<file path="src/rtl/four_two_encoder_hs.sv">
// Registered 4-to-2 encoder with valid/ready output; code valid 1 clk after the sampling edge.
// Backpressure: the captured code is held until code_ready; back-to-back captures at the handshake edge.
// ROUND_ROBIN_EN selects rotating-pointer arbitration instead of fixed Y3>Y2>Y1>Y0 priority.
module four_two_encoder_hs #(
    parameter int CNT_W = 8
) (
    input  logic             clk,
    input  logic             rst,
    input  logic             Cs,
    input  logic             Y0,
    input  logic             Y1,
    input  logic             Y2,
    input  logic             Y3,
    input  logic             code_ready,
    output logic             A1,
    output logic             A0,
    output logic             code_valid,
    output logic             multi,
    output logic [CNT_W-1:0] evt_cnt
);

    typedef enum logic {IDLE, HOLD} state_t;

    state_t     state;
    state_t     state_nxt;
    logic [3:0] y_vec;
    logic       req;
    logic       hs;
    logic       capture;
    logic [1:0] grant_idx;
    logic [2:0] pop_cnt;
    logic       multi_nxt;
    logic [1:0] code_q;
    logic       multi_q;

    assign y_vec     = {Y3, Y2, Y1, Y0};
    assign req       = Cs & (|y_vec);
    assign hs        = (state == HOLD) & code_ready;
    assign pop_cnt   = {2'b00, y_vec[0]} + {2'b00, y_vec[1]} + {2'b00, y_vec[2]} + {2'b00, y_vec[3]};
    assign multi_nxt = (pop_cnt >= 3'd2);

`ifdef ROUND_ROBIN_EN
    logic [1:0] rr_ptr;
    logic [1:0] cand;

    // Scan offsets high to low so the nearest set line after rr_ptr wins.
    always_comb begin
        grant_idx = rr_ptr;
        cand      = rr_ptr;
        for (int k = 3; k >= 0; k--) begin
            cand = rr_ptr + 2'(k);
            if (y_vec[cand]) begin
                grant_idx = cand;
            end
        end
    end

    always_ff @(posedge clk or posedge rst) begin
        if (rst) begin
            rr_ptr <= 2'd0;
        end else if (capture) begin
            rr_ptr <= grant_idx + 2'd1;
        end
    end
`else
    always_comb begin
        grant_idx = 2'd0;
        casez (y_vec)
            4'b1???: grant_idx = 2'd3;
            4'b01??: grant_idx = 2'd2;
            4'b001?: grant_idx = 2'd1;
            default: grant_idx = 2'd0;
        endcase
    end
`endif

    always_comb begin
        state_nxt = state;
        capture   = 1'b0;
        case (state)
            IDLE: begin
                if (req) begin
                    capture   = 1'b1;
                    state_nxt = HOLD;
                end
            end
            HOLD: begin
                if (hs) begin
                    if (req) begin
                        capture = 1'b1;
                    end else begin
                        state_nxt = IDLE;
                    end
                end
            end
            default: state_nxt = IDLE;
        endcase
    end

    always_ff @(posedge clk or posedge rst) begin
        if (rst) begin
            state   <= IDLE;
            code_q  <= 2'd0;
            multi_q <= 1'b0;
            evt_cnt <= '0;
        end else begin
            state <= state_nxt;
            if (capture) begin
                code_q  <= grant_idx;
                multi_q <= multi_nxt;
            end
            if (hs) begin
                evt_cnt <= evt_cnt + {{(CNT_W-1){1'b0}}, 1'b1};
            end
        end
    end

    assign code_valid = (state == HOLD);
    assign A1         = code_q[1];
    assign A0         = code_q[0];
    assign multi      = multi_q;

endmodule
</file>
<file path="config.mk">
export PLATFORM = asap7
export DESIGN_NAME = four_two_encoder_hs
export DESIGN_NICKNAME = d
export VERILOG_FILES = /design/src/rtl/four_two_encoder_hs.sv
export SDC_FILE = /design/constraint.sdc
export NUM_CORES = 1
export LEC_CHECK = 0
export BUFFER_PORTS_ARGS = -buffer_cell BUFx2_ASAP7_75t_R
export CAP_MARGIN = 30
export CORE_AREA = 1 1 5.1 5.3
export CORNER = TC
export DETAILED_ROUTE_END_ITERATION = 6
export DIE_AREA = 0 0 6.1 6.3
export HOLD_SLACK_MARGIN = 5.0
export PLACE_DENSITY = 0.81
export SYNTH_ARGS = -nofsm -noshare
export SYNTH_HDL_FRONTEND = slang
export SYNTH_SLANG_ARGS = --single-unit
</file>
<file path="constraint.sdc">
# times in ps, capacitances in fF
create_clock -name clk -period 440 [get_ports clk]
set_clock_uncertainty 5 [all_clocks]
set_input_delay 22 -clock clk [delete_from_list [all_inputs] [get_ports clk]]
set_output_delay 22 -clock clk [all_outputs]
set_load 10 [all_outputs]
</file>
=== Word-level counts from Yosys, hierarchy flattened ===
Index checks and enable logic that the tools add are counted.

* Register bits after elaboration: 12
* Input bits: 8
* Output and inout bits: 12
* Word-level logic and storage cells: 21

* Add/subtract/negate cells: 4
* Order comparisons: 1
* Eq/ne operators: 2
* Multiplexer cells: 6
* Bitwise gates (word level): 3
* Reductions and logical operators: 1

{| class="wikitable"
|+ Operators with widths
! cell !! count
|-
| $add 8x1->8 const B || 1
|-
| $pmux 2 s3 || 1
|-
| $pmux 1 s2 || 2
|-
| $reduce_or 4->1 || 1
|-
| $add 2x1->3 || 1
|-
| $add 3x1->3 || 1
|-
| $eq 3x1->1 const B || 1
|-
| $ge 3x2->1 const B || 1
|-
| $mux 1 || 3
|-
| $add 1x1->2 || 1
|-
| $and 1x1->1 || 2
|-
| $eq 2x1->1 const B || 1
|-
| $not 1->1 || 1
|}

=== Logic depth before layout (Yosys ltp) ===
Gate-level depths: netlist of the first run.

* Word-level depth: 5
* Gate-level depth with buffers: 4
* Depth with buffers taken out: 4

=== Least setup slack after synthesis of the first run ===
No wires, ideal clock.

* Path type: register to register
* From: register state, in the netlist code_valid
* To: register evt_cnt[2]
* Library setup time: 8.6 ps
* Data arrival time: 224.2 ps
* Data required time: 426.4 ps
* Slack: 202.2 ps
* Cell stages (with the launch flop): 5
* Path buffers: 0
* Clock period less this slack: 237.8 ps
* Cells stage by stage: DFFASRHQNx1 > INVx1 > AND3x1 > AND2x2 > XNOR2x2

* Cells in the longest elaborated chain, start to end: 1

{| class="wikitable"
|+ Ends and longest elaborated chain
! what !! RTL line !! RTL
|-
| start, declared || 24 || <nowiki>state_t state;</nowiki>
|-
| start signal, assigned || 107 || <nowiki>state <= state_nxt;</nowiki>
|-
| $and 1x1->1 || 38 || <nowiki>assign hs = (state == HOLD) & code_ready;</nowiki>
|-
| end signal, assigned || 113 || <nowiki>evt_cnt <= evt_cnt + {{(CNT_W-1){1'b0}}, 1'b1};</nowiki>
|-
| end, declared || 19 || <nowiki>output logic [CNT_W-1:0] evt_cnt</nowiki>
|}

No other way between the ends.
A chain may end at the register's enable or synchronous reset.

=== Final worst setup path of the first run ===
* From: register state, in the netlist code_valid
* To: register evt_cnt[7]

The elaborated chain is that of the path after synthesis.

==> results of run 1 <==
==> power by group <==
part,leakage (nW),switching (mW),internal [mW]
logic,4.59,0.0633,0.0291
clock network,0.443,0.0108,0.0145
registers,2.21,0.0105,0.0485
total,7.25,0.0845,0.0921
==> worst paths after layout <==
check | from | to | slack [ps] | cells past startpoint
hold reg to reg | evt_cnt[7] | evt_cnt[7] | 61 | 2
max in group asynchronous | rst | evt_cnt[1] | 396 | 3
hold / removal | code_ready | code_valid | 7 | 3
setup / recovery | code_valid | evt_cnt[7] | 208 | 3
min in group asynchronous | rst | code_q[0] | 10 | 3
setup reg to reg | code_valid | evt_cnt[7] | 208 | 3
==> kinds of logic (layout without fill, tap and decap cells) <==
kind of cell               count (synthesis)  count (layout)
buffers and inverters                     15              40
DFF                                       12              12
and+or+nand+nor                           12              12
AOI/OAI and AO/OA                         11              11
xor gates and xnor gates                   6               6
adders and majority gates                  1               1
other                                      1              12
==> per-stage QoR <==
stage                     hold slack (ps)  setup WS, ps
after global placement              42.56         212.6
after global routing                5.469         205.0
after CTS                           6.136         208.4
final                               6.873         208.0
after detailed placement            42.70         208.3
after floorplan                     20.60         202.2
==> Yosys cell counts <==
master,n
OA21x2,4
INVx2,1
AND2x2,2
OR4x1,1
OR3x1,2
XNOR2x1,2
AND3x1,1
MAJx2,1
OR2x2,2
TIEHIx1,1
INVx1,14
XNOR2x2,4
NAND2x1,1
AO22x1,1
NOR2x1,1
OR5x1,2
OA211x2,1
OAI21x1,1
AO21x1,4
DFFASRHQNx1,12
==> routing by layer <==
| layer | up-vias | global-route usage [%] | part of all wire, % |
|---|---|---|---|
| M4 | 16 | 2.179 | 7.4 |
| M1 | 238 | - | - |
| M3 | 28 | 10.33 | 49 |
| M6 | 0 | 0 | 0 |
| M2 | 300 | 10.39 | 34 |
| M7 | - | 0 | 0 |
| M5 | 0 | 3.917 | 8.1 |
==> sequential cells by signal (all words and copies together), names as in the netlist <==
register	flops
code_q	2
code_valid	1
evt_cnt	8
multi	1
==> critical path, stage by stage, from the launching register on <==
cell,delay (ps)
DFFASRHQNx1,71
OR5x1,66
OR5x1,57
XNOR2x1,14
==> area by class of cell <==
cell class	count	area, um^2
Fill cell	100	4.491
Inverter	15	0.6707
Sequential cell	12	4.549
Tie cell	12	0.5249
Clock buffer	4	0.3937
Tap cell	30	0.8748
Timing Repair Buffer	21	1.531
Multi-Input combinational cell	30	3.368
==> impl_metrics.csv, run 1 <==
group,metric,value,unit
cells_and_area,fin_area,11.91,um^2
outcome,status,"finished clean",
clock_network,cts_setup_buffers,0,
synth,yosysWarnings,1,
floorplanning,io_pins,20,
setup_path,crit_path_max_fanout,5,
detailed_routing,vias_per_cell,4.694,
cells_and_area,area_delta_synth_final,38.01,%
hold_path,hold_class,"input pin to flop",
sta,setup-tns-final,0,ps
cells_and_area,final_common_cell,"BUFx2",
clock_network,cts_hold_buf,2,
setup_path,critPathArrivalTime,250,ps
synth,synthSimpleGateAreaFrac,13.01,%
synth,ys_ff_latch,12,
clock_network,cts_tree,"done",
sta,rsz0062_at_grt,"no",
clock_network,path_clk_slew,23,ps
floorplanning,start_util,52.62,%
clock_network,cts.path.max_buffers,2,
sta,slew_viol_final,0,
synth,synthTopCellsByArea,"DFFASRHQNx1 (53%), XNOR2x2 (7.4%), INVx1 (7.1%)",
sta,hold_viol,0,
sta,max_clock_freq,4309,MHz
synth,synth_cell_types,20,
cells_and_area,mostFrequentLayoutCells,"BUFx2 (24), INVx1 (14), DFFASRHQNx1 (12), TIEHIx1 (12)",
cells_and_area,antenna_cells,0,
synth,synth_adder_area_share,1.520,%
sta,setup_viol,0,
synth,yosys.area.top_type,"DFFASRHQNx1",
floorplanning,rows,15,
cells_and_area,post-route-util,72.62,%
cells_and_area,drive_above_1_share,42.55,%
power,leakage,7.246,nW
power,power.density,14830,mW/mm^2
cells_and_area,fin_cells,124,
placed_design,hpwl,123.1,um
floorplanning,core-area,16.40,um^2
power,vdd.ir_drop.worst,4.386,mV
flow_run,maxCapViolations,0,
floorplanning,die-height,6.300,um
placed_design,port-buffer-count,19,
sta,max_slew_margin,69.86,%
detailed_routing,first_iter_violations,6,
floorplanning,die_w,6.100,um
sta,fin_crit,232.1,ps
grt,grt_first_pass_wirelength,255,um
grt,gr-total-overflow,0,
synth,syn_area_per_cell,0.1488,um^2
setup_path,cp-start-kind,"flop",
synth,netlist_area,8.631,um^2
synth,ys_seq_area_share,52.70,%
grt,grt_use_total,5.430,%
detailed_routing,wirelength,148,um
detailed_routing,wirelength_m2,50,um
detailed_routing,wl_m4,11,um
synth,syn_inst,58,
setup_path,critPathCaptureType,"flop",
detailed_routing,drc,0,
synth,synth_top_area_share,52.70,%
power,power,0.1767,mW
clock_network,clk_latency,41,ps
sta,worstMarginPinSlew,96.46,ps
sta,min_period_over_period,52.74,%
detailed_routing,detailroute.wirelength.m3,73,um
grt,grt_start_max_net_pins,13,
setup_path,crit_required,458,ps
placed_design,placed_area,11.37,um^2
floorplanning,dieArea,38.43,um^2
setup_path,crit_type,"flop to flop",
cells_and_area,fin_nets,103,
placed_design,dp_cells,118,
synth,synth_comb_area_leader,"simple AND/OR/NAND/NOR gates",
synth,synth_compound_area_share,13.01,%
detailed_routing,dr.pass1.iters,2,
clock_network,htree_levels,1,
clock_network,cts_root_buffer,"BUFx2",
detailed_routing,wl_per_cell,1.194,um
clock_network,clock_sinks,12,
clock_network,numCtsBuffers,3,
synth,synthXorXnorAreaFrac,11.49,%
detailed_routing,postRouteAntennaNets,0,
clock_network,ctsResizeCount,0,
placed_design,place_congestion,0.4983,
detailed_routing,dr_total_vias,582,
grt,grt_pass1_vias,630,
Note: power is estimated with default switching activity, not from simulation.
==> inputs of run 2 (changes only) <==
--- a/config.mk
+++ b/config.mk
@@ -7,12 +7,12 @@
 export LEC_CHECK = 0
 export BUFFER_PORTS_ARGS = -buffer_cell BUFx2_ASAP7_75t_R
 export CAP_MARGIN = 30
-export CORE_AREA = 1 1 5.1 5.3
+export CORE_MARGIN = 1
+export CORE_UTILIZATION = 50
 export CORNER = TC
 export DETAILED_ROUTE_END_ITERATION = 6
-export DIE_AREA = 0 0 6.1 6.3
 export HOLD_SLACK_MARGIN = 5.0
-export PLACE_DENSITY = 0.81
+export PLACE_DENSITY = 0.78
 export SYNTH_ARGS = -nofsm -noshare
 export SYNTH_HDL_FRONTEND = slang
 export SYNTH_SLANG_ARGS = --single-unit
==> constraint.sdc (replaced) <==
# times in ps, capacitances in fF
create_clock -name clk -period 230 [get_ports clk]
set_clock_uncertainty 5 [all_clocks]
set_input_delay 11.5 -clock clk [delete_from_list [all_inputs] [get_ports clk]]
set_output_delay 11.5 -clock clk [all_outputs]
set_load 10 [all_outputs]
==> impl_metrics.csv, run 2 (synthesis gave the netlist of run 1 again) <==
group,metric,value,unit
clock_network,clock_sinks,12,
placed_design,port-buffer-count,19,
detailed_routing,vias_per_cell,4.832,
clock_network,path_clk_slew,21,ps
clock_network,htree_levels,1,
power,power.density,26970,mW/mm^2
detailed_routing,first_iter_violations,1,
clock_network,numCtsBuffers,3,
detailed_routing,wirelength,151,um
detailed_routing,wl_per_cell,1.153,um
power,power,0.3350,mW
floorplanning,io_pins,20,
detailed_routing,dr_total_vias,633,
cells_and_area,fin_nets,111,
outcome,status,"finished clean",
setup_path,critPathArrivalTime,232,ps
floorplanning,dieArea,37.87,um^2
sta,slew_viol_final,0,
cells_and_area,drive_above_1_share,48.51,%
clock_network,cts_tree,"done",
cells_and_area,final_common_cell,"BUFx2",
cells_and_area,post-route-util,74.74,%
power,leakage,7.877,nW
cells_and_area,fin_cells,131,
clock_network,cts.path.max_buffers,2,
cells_and_area,mostFrequentLayoutCells,"BUFx2 (27), INVx1 (12), DFFASRHQNx1 (12), TIEHIx1 (12), BUFx3 (5)",
sta,fin_crit,214.5,ps
power,vdd.ir_drop.worst,7.139,mV
floorplanning,die-height,6.154,um
floorplanning,die_w,6.154,um
sta,hold_viol,0,
placed_design,place_congestion,0.4841,
grt,gr-total-overflow,0,
floorplanning,rows,15,
grt,grt_first_pass_wirelength,253,um
floorplanning,core-area,16.62,um^2
cells_and_area,regMostFlops,"evt_cnt",
sta,rsz0062_at_grt,"no",
sta,max_slew_margin,69.70,%
placed_design,hpwl,132,um
sta,worstMarginPinSlew,96.96,ps
detailed_routing,postRouteAntennaNets,0,
setup_path,crit_required,247,ps
placed_design,dp_cells,123,
sta,max_clock_freq,4661,MHz
grt,grt_use_total,5.574,%
detailed_routing,drc,0,
cells_and_area,largest_reg_flops,8,
flow_run,maxCapViolations,0,
setup_path,critPathCaptureType,"flop",
detailed_routing,dr.pass1.iters,3,
sta,min_period_over_period,93.27,%
cells_and_area,area_delta_synth_final,43.93,%
cells_and_area,biggestRegsByFlops,"evt_cnt: 8 flops, code_q: 2 flops",
floorplanning,start_util,51.93,%
clock_network,cts_setup_buffers,0,
clock_network,cts_root_buffer,"BUFx2",
setup_path,cp-start-kind,"flop",
sta,setup_viol,0,
grt,grt_start_max_net_pins,13,
sta,hold_slack,6.249,ps
grt,grt_pass1_vias,671,
cells_and_area,antenna_cells,0,
setup_path,crit_type,"flop to flop",
setup_path,crit_path_max_fanout,4,
hold_path,hold_class,"input pin to flop",
clock_network,clk_latency,40,ps
## run 2: cell count changes in the layout (fill, tap and decap cells not counted)
cell | previous run | this run
BUFx2 | 24 | 27
BUFx3 | 0 | 5
BUFx8 | 1 | 0
INVx1 | 14 | 12
INVx2 | 1 | 3
## run 2: critical path, stage by stage (launching register included)
cell and delay (ps):
DFFASRHQNx1 63, OR5x1 59, OR5x1 56, XNOR2x1 14
## run 2: cell type report
| type | count | area, um^2 |
|---|---|---|
| Multi-Input combinational cell | 30 | 3.368 |
| Tie cell | 12 | 0.5249 |
| Timing Repair Buffer | 29 | 2.187 |
| Sequential cell | 12 | 4.549 |
| Inverter | 15 | 0.6998 |
| Clock buffer | 3 | 0.2187 |
| Fill cell | 101 | 4.199 |
| Tap cell | 30 | 0.8748 |
## run 2: final timing paths
check	slack, ps	cells after the start	end	startpoint
max reg2reg	15	3	evt_cnt[7]	evt_cnt[2]
min in group asynchronous	19	4	evt_cnt[1]	rst
max in group asynchronous	177	4	evt_cnt[5]	rst
min reg2reg	61	2	evt_cnt[7]	evt_cnt[7]
min	6	4	evt_cnt[0]	code_ready
max	15	3	evt_cnt[7]	evt_cnt[2]
## run 2: where the power goes
group / internal [mW] / switching, mW
combinational: 0.0658 / 0.127
clock: 0.0135 / 0.0181
sequential: 0.0929 / 0.0180
total: 0.172 / 0.163
## run 2: stage by stage
stage	setup slack, ps	setup TNS, ps	cell area, um^2
after global placement	19.79	0	11.84
after CTS	14.67	0	12.42
after floorplan	-0.3844	-0.3844	9.142
after detailed placement	13.72	0	11.84
after global routing	11.66	0	12.42
final	15.47	0	12.42
## run 2: layer usage
metal / vias up / GRT usage [%] / wire length, um
M3: 38 / 11.60 / 76
M5: 0 / 2.427 / 8
M6: 0 / 0 / 0
M4: 15 / 3.191 / 16
M1: 256 / - / -
M2: 324 / 10.19 / 49
M7: - / 0 / 0
## run 2: timing repair
item	4_1_cts	5_1_grt
gates resized for setup	0	0
hold buffers	5	0
endpoints found under the hold margin	13	0
